**src/rtl/mips_multicycle_core_if.sv**
```systemverilog
// Unified instruction/data memory port for mips_multicycle_core.
// A transfer completes in any cycle where mem_req and mem_ready are both high.
interface mips_multicycle_core_if #(
  parameter int MEM_AW = 32
);
  logic              mem_req;
  logic              mem_we;
  logic [MEM_AW-1:0] mem_addr;
  logic [31:0]       mem_wdata;
  logic [31:0]       mem_rdata;
  logic              mem_ready;

  modport master (output mem_req, mem_we, mem_addr, mem_wdata,
                  input  mem_rdata, mem_ready);
  modport slave  (input  mem_req, mem_we, mem_addr, mem_wdata,
                  output mem_rdata, mem_ready);
endinterface

```
**src/rtl/mips_multicycle_core.sv**
```systemverilog
// Multi-cycle MIPS subset core: one shared ALU, one valid/ready memory port.
// Define ADD_OVF_EN to decode add/sub/addi with a sticky signed-overflow flag.
module mips_multicycle_core #(
  parameter logic [31:0] RESET_PC = 32'h0000_3000,
  parameter int          MEM_AW   = 32
) (
  input  logic                   clk,
  input  logic                   reset,
  mips_multicycle_core_if.master mem,
  output logic [31:0]            pc_o,
  output logic                   retire,
  output logic                   halted,
  output logic                   ovf
);
  localparam logic [5:0] OP_R = 6'h00, OP_J = 6'h02, OP_JAL = 6'h03, OP_BEQ = 6'h04,
                         OP_ADDI = 6'h08, OP_ORI = 6'h0D, OP_LUI = 6'h0F,
                         OP_LW = 6'h23, OP_SW = 6'h2B;
  localparam logic [5:0] FN_JR = 6'h08, FN_ADD = 6'h20, FN_ADDU = 6'h21, FN_SUB = 6'h22,
                         FN_SUBU = 6'h23, FN_AND = 6'h24, FN_OR = 6'h25, FN_SLT = 6'h2A;

  typedef enum logic [2:0] {S_FETCH, S_DECODE, S_EXEC, S_MEM, S_WB, S_HALT} state_e;
  typedef enum logic [2:0] {ALU_ADD, ALU_SUB, ALU_AND, ALU_OR, ALU_SLT, ALU_LUI} alu_op_e;

  typedef struct packed {
    logic    legal;
    alu_op_e alu_op;
    logic    use_imm;
    logic    imm_zext;
    logic    wr_rt;
    logic    is_lw, is_sw, is_beq, is_j, is_jal, is_jr;
  } dec_t;

  state_e      state, state_n;
  logic [31:0] pc, pc_n, ir, a, b, alu_out, mdr, tgt;
  logic [31:0] gpr [32];
  logic        mem_req_q, xfer;
  logic        gpr_we, wb_kill;
  logic [4:0]  gpr_wa;
  logic [31:0] gpr_wd;
  dec_t        dec;

  logic [5:0]  opcode, funct;
  logic [4:0]  rs, rt, rd;
  logic [15:0] imm;
  logic [31:0] pc_plus4, imm_ext, alu_b, alu_sum, alu_diff, alu_y, mem_word;

  assign opcode   = ir[31:26];
  assign rs       = ir[25:21];
  assign rt       = ir[20:16];
  assign rd       = ir[15:11];
  assign funct    = ir[5:0];
  assign imm      = ir[15:0];
  assign pc_plus4 = pc + 32'd4;

  always_comb begin
    dec        = '0;
    dec.alu_op = ALU_ADD;
    unique case (opcode)
      OP_R: begin
        unique case (funct)
          FN_ADDU: begin dec.legal = 1'b1; dec.alu_op = ALU_ADD; end
          FN_SUBU: begin dec.legal = 1'b1; dec.alu_op = ALU_SUB; end
          FN_AND:  begin dec.legal = 1'b1; dec.alu_op = ALU_AND; end
          FN_OR:   begin dec.legal = 1'b1; dec.alu_op = ALU_OR;  end
          FN_SLT:  begin dec.legal = 1'b1; dec.alu_op = ALU_SLT; end
          FN_JR:   begin dec.legal = 1'b1; dec.is_jr  = 1'b1;    end
`ifdef ADD_OVF_EN
          FN_ADD:  begin dec.legal = 1'b1; dec.alu_op = ALU_ADD; end
          FN_SUB:  begin dec.legal = 1'b1; dec.alu_op = ALU_SUB; end
`endif
          default: ;
        endcase
      end
      OP_ORI: begin
        dec.legal = 1'b1; dec.alu_op = ALU_OR; dec.use_imm = 1'b1;
        dec.imm_zext = 1'b1; dec.wr_rt = 1'b1;
      end
      OP_LUI: begin dec.legal = 1'b1; dec.alu_op = ALU_LUI; dec.wr_rt = 1'b1; end
      OP_LW:  begin dec.legal = 1'b1; dec.use_imm = 1'b1; dec.is_lw = 1'b1; dec.wr_rt = 1'b1; end
      OP_SW:  begin dec.legal = 1'b1; dec.use_imm = 1'b1; dec.is_sw = 1'b1; end
      OP_BEQ: begin dec.legal = 1'b1; dec.is_beq = 1'b1; end
      OP_J:   begin dec.legal = 1'b1; dec.is_j   = 1'b1; end
      OP_JAL: begin dec.legal = 1'b1; dec.is_jal = 1'b1; end
`ifdef ADD_OVF_EN
      OP_ADDI: begin dec.legal = 1'b1; dec.use_imm = 1'b1; dec.wr_rt = 1'b1; end
`endif
      default: ;
    endcase
  end

  // Shared ALU; lui ignores A and shifts the raw immediate.
  assign imm_ext  = dec.imm_zext ? {16'h0, imm} : {{16{imm[15]}}, imm};
  assign alu_b    = dec.use_imm ? imm_ext : b;
  assign alu_sum  = a + alu_b;
  assign alu_diff = a - alu_b;

  always_comb begin
    alu_y = alu_sum;
    unique case (dec.alu_op)
      ALU_ADD: alu_y = alu_sum;
      ALU_SUB: alu_y = alu_diff;
      ALU_AND: alu_y = a & alu_b;
      ALU_OR:  alu_y = a | alu_b;
      ALU_SLT: alu_y = {31'h0, $signed(a) < $signed(alu_b)};
      ALU_LUI: alu_y = {imm, 16'h0};
      default: alu_y = alu_sum;
    endcase
  end

  assign xfer     = mem_req_q & mem.mem_ready;
  assign mem_word = (state == S_MEM) ? alu_out : pc;

  assign mem.mem_req   = mem_req_q;
  assign mem.mem_we    = mem_req_q && (state == S_MEM) && dec.is_sw;
  assign mem.mem_addr  = {mem_word[MEM_AW-1:2], 2'b00};
  assign mem.mem_wdata = b;

  assign pc_o   = pc;
  assign halted = (state == S_HALT);

  always_comb begin
    state_n = state;
    pc_n    = pc;
    retire  = 1'b0;
    gpr_we  = 1'b0;
    gpr_wa  = 5'd0;
    gpr_wd  = 32'h0;
    unique case (state)
      S_FETCH:  if (xfer) state_n = S_DECODE;
      S_DECODE: state_n = dec.legal ? S_EXEC : S_HALT;
      S_EXEC: begin
        if (dec.is_beq) begin
          pc_n    = (a == b) ? tgt : pc_plus4;
          retire  = 1'b1;
          state_n = S_FETCH;
        end else if (dec.is_j || dec.is_jal) begin
          pc_n    = {pc_plus4[31:28], ir[25:0], 2'b00};
          retire  = 1'b1;
          state_n = S_FETCH;
          gpr_we  = dec.is_jal;
          gpr_wa  = 5'd31;
          gpr_wd  = pc_plus4;
        end else if (dec.is_jr) begin
          pc_n    = a;
          retire  = 1'b1;
          state_n = S_FETCH;
        end else if (dec.is_lw || dec.is_sw) begin
          state_n = S_MEM;
        end else begin
          state_n = S_WB;
        end
      end
      S_MEM: begin
        if (xfer) begin
          if (dec.is_sw) begin
            pc_n    = pc_plus4;
            retire  = 1'b1;
            state_n = S_FETCH;
          end else begin
            state_n = S_WB;
          end
        end
      end
      S_WB: begin
        pc_n    = pc_plus4;
        retire  = 1'b1;
        state_n = S_FETCH;
        gpr_we  = !wb_kill;
        gpr_wa  = dec.wr_rt ? rt : rd;
        gpr_wd  = dec.is_lw ? mdr : alu_out;
      end
      S_HALT:  state_n = S_HALT;
      default: state_n = S_HALT;
    endcase
  end

  // mem_req is registered from the next state so it is glitch-free and
  // drops the instant reset asserts.
  always_ff @(posedge clk or posedge reset) begin
    if (reset) begin
      state     <= S_FETCH;
      pc        <= RESET_PC;
      mem_req_q <= 1'b0;
      ir        <= '0;
      a         <= '0;
      b         <= '0;
      tgt       <= '0;
      alu_out   <= '0;
      mdr       <= '0;
    end else begin
      state     <= state_n;
      pc        <= pc_n;
      mem_req_q <= (state_n == S_FETCH) || (state_n == S_MEM);
      if (state == S_FETCH && xfer) ir <= mem.mem_rdata;
      if (state == S_DECODE) begin
        a   <= gpr[rs];
        b   <= gpr[rt];
        tgt <= pc_plus4 + {{14{imm[15]}}, imm, 2'b00};
      end
      if (state == S_EXEC) alu_out <= alu_y;
      if (state == S_MEM && xfer && dec.is_lw) mdr <= mem.mem_rdata;
    end
  end

  always_ff @(posedge clk or posedge reset) begin
    if (reset) begin
      for (int i = 0; i < 32; i++) gpr[i] <= '0;
    end else if (gpr_we && gpr_wa != 5'd0) begin
      gpr[gpr_wa] <= gpr_wd;
    end
  end

`ifdef ADD_OVF_EN
  logic ovf_op, alu_v, ovf_pend, ovf_q;

  assign ovf_op = ((opcode == OP_R) && (funct == FN_ADD || funct == FN_SUB)) ||
                  (opcode == OP_ADDI);
  assign alu_v  = (dec.alu_op == ALU_SUB) ?
                  ((a[31] != alu_b[31]) && (alu_diff[31] != a[31])) :
                  ((a[31] == alu_b[31]) && (alu_sum[31]  != a[31]));

  // Overflow is captured in EXEC and acted on in WB: the write is dropped
  // but the instruction still retires.
  always_ff @(posedge clk or posedge reset) begin
    if (reset) begin
      ovf_pend <= 1'b0;
      ovf_q    <= 1'b0;
    end else begin
      if (state == S_EXEC) ovf_pend <= ovf_op & alu_v;
      if (state == S_WB && ovf_pend) ovf_q <= 1'b1;
    end
  end

  assign wb_kill = ovf_pend;
  assign ovf     = ovf_q;
`else
  assign wb_kill = 1'b0;
  assign ovf     = 1'b0;
`endif
endmodule

```
**src/flat_wrapper.sv**
```systemverilog
// flat-port wrapper written by rule: the top's interface ports become plain ports
module mips_multicycle_core_flat 
#(
  parameter logic [31:0] RESET_PC = 32'h0000_3000,
  parameter int          MEM_AW   = 32
)
  (clk, reset, pc_o, retire, halted, ovf, mem_mem_req, mem_mem_we, mem_mem_addr, mem_mem_wdata, mem_mem_rdata, mem_mem_ready);
  mips_multicycle_core_if #(.MEM_AW(MEM_AW)) mem_i ();
  input  logic clk;
  input  logic reset;
  output logic [31:0] pc_o;
  output logic retire;
  output logic halted;
  output logic ovf;
  output wire logic [$bits(mem_i.mem_req)-1:0] mem_mem_req;
  output wire logic [$bits(mem_i.mem_we)-1:0] mem_mem_we;
  output wire logic [$bits(mem_i.mem_addr)-1:0] mem_mem_addr;
  output wire logic [$bits(mem_i.mem_wdata)-1:0] mem_mem_wdata;
  input wire logic [$bits(mem_i.mem_rdata)-1:0] mem_mem_rdata;
  input wire logic [$bits(mem_i.mem_ready)-1:0] mem_mem_ready;
  assign mem_mem_req = mem_i.mem_req;
  assign mem_mem_we = mem_i.mem_we;
  assign mem_mem_addr = mem_i.mem_addr;
  assign mem_mem_wdata = mem_i.mem_wdata;
  assign mem_i.mem_rdata = mem_mem_rdata;
  assign mem_i.mem_ready = mem_mem_ready;
  mips_multicycle_core #(.RESET_PC(RESET_PC), .MEM_AW(MEM_AW)) u_core (.clk(clk), .reset(reset), .mem(mem_i), .pc_o(pc_o), .retire(retire), .halted(halted), .ovf(ovf));
endmodule
```
**config.mk**
```make
export PLATFORM = ihp-sg13g2
export DESIGN_NAME = mips_multicycle_core_flat
export DESIGN_NICKNAME = d
export VERILOG_FILES = /design/src/rtl/mips_multicycle_core_if.sv /design/src/rtl/mips_multicycle_core.sv /design/src/flat_wrapper.sv
export SDC_FILE = /design/constraint.sdc
export NUM_CORES = 2
export LEC_CHECK = 0
export ABC_CLOCK_PERIOD_IN_PS = 28100
export BUFFER_PORTS_ARGS = -buffer_cell sg13g2_buf_2
export CAP_MARGIN = 20
export CELL_PAD_IN_SITES_DETAIL_PLACEMENT = 2
export CELL_PAD_IN_SITES_GLOBAL_PLACEMENT = 2
export CORE_UTILIZATION = 35
export CTS_CLUSTER_DIAMETER = 150
export DETAILED_ROUTE_END_ITERATION = 8
export PLACE_DENSITY = 0.79
export SETUP_SLACK_MARGIN = 0.2
export SLEW_MARGIN = 30
export SYNTH_ARGS = -nofsm -noshare
export SYNTH_HDL_FRONTEND = slang
export SYNTH_SLANG_ARGS = --single-unit
```
**constraint.sdc**
```tcl
create_clock -name clk -period 28.1 [get_ports clk]
set_input_delay 2.81 -clock clk [delete_from_list [all_inputs] [get_ports clk]]
set_output_delay 2.81 -clock clk [all_outputs]
set_load 0.005 [all_outputs]
```
==> results.md <==
* I/O Pins at 136
* Clock Latency Late Sink at 450 ps
* Layout Skew at 24.61 ps
* Pleak at 14,620 nW
* Clk sink count at 1,220
* Pwr per Cell Area at 29.22 mW/mm^2
* Drt wl/cell at 51.65 um
* RSZ-0062 raised after global routing: false
* Mapped Cells at 6,906
* DR DRC count at 0
* Fin. Hold Viols at 0
* Tmin final at 6398 ps
* Cell family with most CP delay: buffers and inverters
* Comb pwr share at 0.8%
* Setup violators final at 0
* Reg2Reg Depth at 18
* Synth Flop Type: dfrbpq_1
* Maxcap violations at 0
* Final net count at 7,467
* FF-to-FF Start: u_core.pc_o[5]
* Metal3 wire length at 170.6 mm
* Synth area leaders: dfrbpq_1, mux4_1, o21ai_1, nand2_1, a21oi_1
* Final Cycle Share at 22.77%
* Arrival time of the worst setup path at 3590 ps
* Critical Path Max Stage Delay at 190 ps
* Initial antenna violation count at 0
* Ratio of cells with drive above 1 in the final layout at 4.974%
* Largest net degree at the start of global routing at 17
* Longest Clk Path Bufs at 4
* Crit path top cell by count: buf_2
* Vias in the first global route at 60,570
* Num CTS Buffers at 202
* Max-fanout violation count at 1
* FF-to-FF setup slack at 23,200 ps
* Number of gates resized after CTS at 0
* Initial Utilization at 35.17%
* Fmax at 0.1563 GHz
* Ant diodes at 0
* Outcome: finished with violations
* Post-route cell area at 0.1389 mm^2
* WHS Path Cells at 2
* Synth Register Bits at 1,220
* Hold Crit Class: register to register
* # fillers at 23,060
* Gr usage total at 11.76%
* Worst path bufs/invs at 3
* Worst slew pin tran at 962.8 ps
* Rows at 159
* Seq pwr share at 57.9%
* Post-CTS Setup Inserts at 0
* Yosys warning count at 1
* Crit Path Max Fanout at 6
* Hold Path Origin: u_core.tgt[7]
* WL Metal4 at 17.31 mm
* Reg-to-Reg End: u_core.gpr[383]
* Distinct cells, synth at 41
* Routed vias at 58,880
* Setup TNS at 0 ps
* Clk pwr share at 41.3%
* Seq/Total Area, Yosys at 46.94%
* Root buf cell: buf_16
* Area grow syn2layout at 9.059%
* Worst setup EP type: output pin
* P_sw at 0.0006071 W
* Placer Congestion at 0.5056
* Int Pwr at 0.003436 W
* Die W at 638.1 um
* Slew Viols, Final at 0
* Core Box Area at 0.3621 mm^2
* Violated checks: fanout limit
* Vias per cell at 7.916
* First-pass GRT wire length at 544.7 mm
* Required time of the critical path at 25,290 ps
* Min-Delay Endpoint: u_core.tgt[7]
* Sw frac at 14.96%
* Drt first pass iters at 5
* # Taps at 0
* 1st-iter DRT viols at 4,333
* Max VDD drop at 0.9787 mV
* H-tree depth at 5
* Setup CP Type: primary input to output pin
* Input/output buffers at 132
* Remaining global-route overflow at 0
* Antenna-violating nets left at 0
* DRT Wirelength at 384.2 mm
* Netlist Area Pre-Place at 0.1273 mm^2
* Die ar. at 0.4072 mm^2
* Chip Height at 638.1 um
* Metal2 Routed Length at 195.4 mm
* Area fraction of the dominant cell type after synthesis at 46.94%
* Post-DP HPWL at 295.0 mm
* Synth area leader: dfrbpq_1
* CP cell instances: buf_2, nand2_1, nor2_1, a21oi_1, inv_1, buf_2
* CTS Hold Bufs at 0
* Synthesized area per cell at 18.44 um^2
* Post-DP Area at 0.1294 mm^2
* Slowest stage cell, crit path: inv_1
* Reg clk slew, reported paths at 30 ps
* Crit path launch type: primary input
* Relative slew slack at 61.60%
* TritonCTS clock tree: done
## synthesized netlist by cell type, types with 71 or more instances
cell type,count
a22oi_1,147
mux4_1,552
a21oi_1,618
inv_1,124
a221oi_1,74
o21ai_1,958
xnor2_1,116
dfrbpq_1,1220
buf_1,767
nand2_1,874
nor3_1,71
nand3_1,71
mux2_1,221
nor2_1,603
## placed cells by master, fill, tap and decap left out, types with 74 or more instances in the layout
cell type  synthesis  final
xnor2_1          116    116
dfrbpq_1        1220   1220
inv_1            124    124
nand2_1          874    874
mux2_1           221    221
a22oi_1          147    147
a21oi_1          618    618
nor2_1           603    603
a221oi_1          74     74
o21ai_1          958    958
buf_16             1    209
mux4_1           552    552
buf_2             62    132
buf_1            767   1057
## through the flow
step	power (W)	setup slack (ps)	util, %	instances	hold WS [ps]
6_report	0.004058	21700	38.35	7438	288.8
5_1_grt	0.004104	21630	38.35	7438	302.3
4_1_cts	0.004035	21720	38.35	7438	287.3
3_5_place_dp	0.002401	21720	35.73	7228	278.9
3_3_place_gp	0.002399	21670	35.73	7228	272.5
2_1_floorplan	0.002534	4669	-	6908	261.6
## final cells by class
cell class	count	area (um^2)	area share, %
multi-input cells	4691	60020	43.23
flip-flops and latches	1220	59770	43.04
clock buffers	209	9480	6.828
repair buffers	1189	8869	6.387
inverters	125	682.2	0.4913
tie cells	3	21.77	0.01568
clock inverters	1	10.89	0.007840
## worst register-to-register path, stage by stage, from the launching register on
cell,delay (ps)
dfrbpq_1,290
and4_1,260
nand4_1,350
nor4_2,250
nand3_1,340
nor2_2,180
nand4_1,400
or2_1,270
nor2_2,190
nand4_1,290
nor2_2,200
nand3_1,130
xor2_1,130
inv_1,140
a22oi_1,460
buf_1,310
buf_1,240
buf_1,220
a21oi_1,100
## power groups by stage
stage | logic, W | clock network, W | registers, W
3_5_place_dp | 0.0000332 | 0 | 0.00237
5_1_grt | 0.0000360 | 0.00172 | 0.00235
6_report | 0.0000337 | 0.00168 | 0.00235
4_1_cts | 0.0000333 | 0.00165 | 0.00235
3_3_place_gp | 0.0000317 | 0 | 0.00237
2_1_floorplan | 0.0000168 | 0 | 0.00252
## sequential cells by signal, summed over array words and instances, names as in the netlist, 32 cells and up
name and count:
u_core.ir 32, u_core.mdr 32, u_core.mem.mem_wdata 32, u_core.alu_out 32
u_core.a 32, u_core.pc_o 32, u_core.tgt 32, u_core.gpr 992
## kinds of logic (layout without fill, tap and decap cells)
group           after synthesis  in the layout  synth area share [%]
compound gates             1846           1846                 13.83
mux                         773            773                 19.67
simple gates               1902           1902                 11.71
flops                      1220           1220                 46.94
other cells                   1              3              0.005701
buf+inv                     994           1524                 5.909
xor+xnor                    170            170                 1.938
## metal layers
layer / part of all wire (%) / global-route usage, % / vias up
Metal4: 4.5 / 0.6879 / 47
Metal3: 44 / 18.76 / 1803
Metal5: 0.22 / 0.05469 / -
Metal1: - / - / 27190
Metal2: 51 / 28.38 / 29840
## worst max path at each step
| stage | slack (ps) | startpoint | end | cells after the start |
|---|---|---|---|---|
| final | 21700 | mem_mem_ready | retire | 6 |
| after global routing | 21630 | mem_mem_ready | retire | 6 |
| after CTS | 21720 | mem_mem_ready | retire | 6 |
| after detailed placement | 21720 | mem_mem_ready | retire | 6 |
| after global placement | 21670 | mem_mem_ready | retire | 6 |
| after floorplan | 4670 | reset | u_core.a[0] | 1 |
Power figures use the tool's default switching activity.
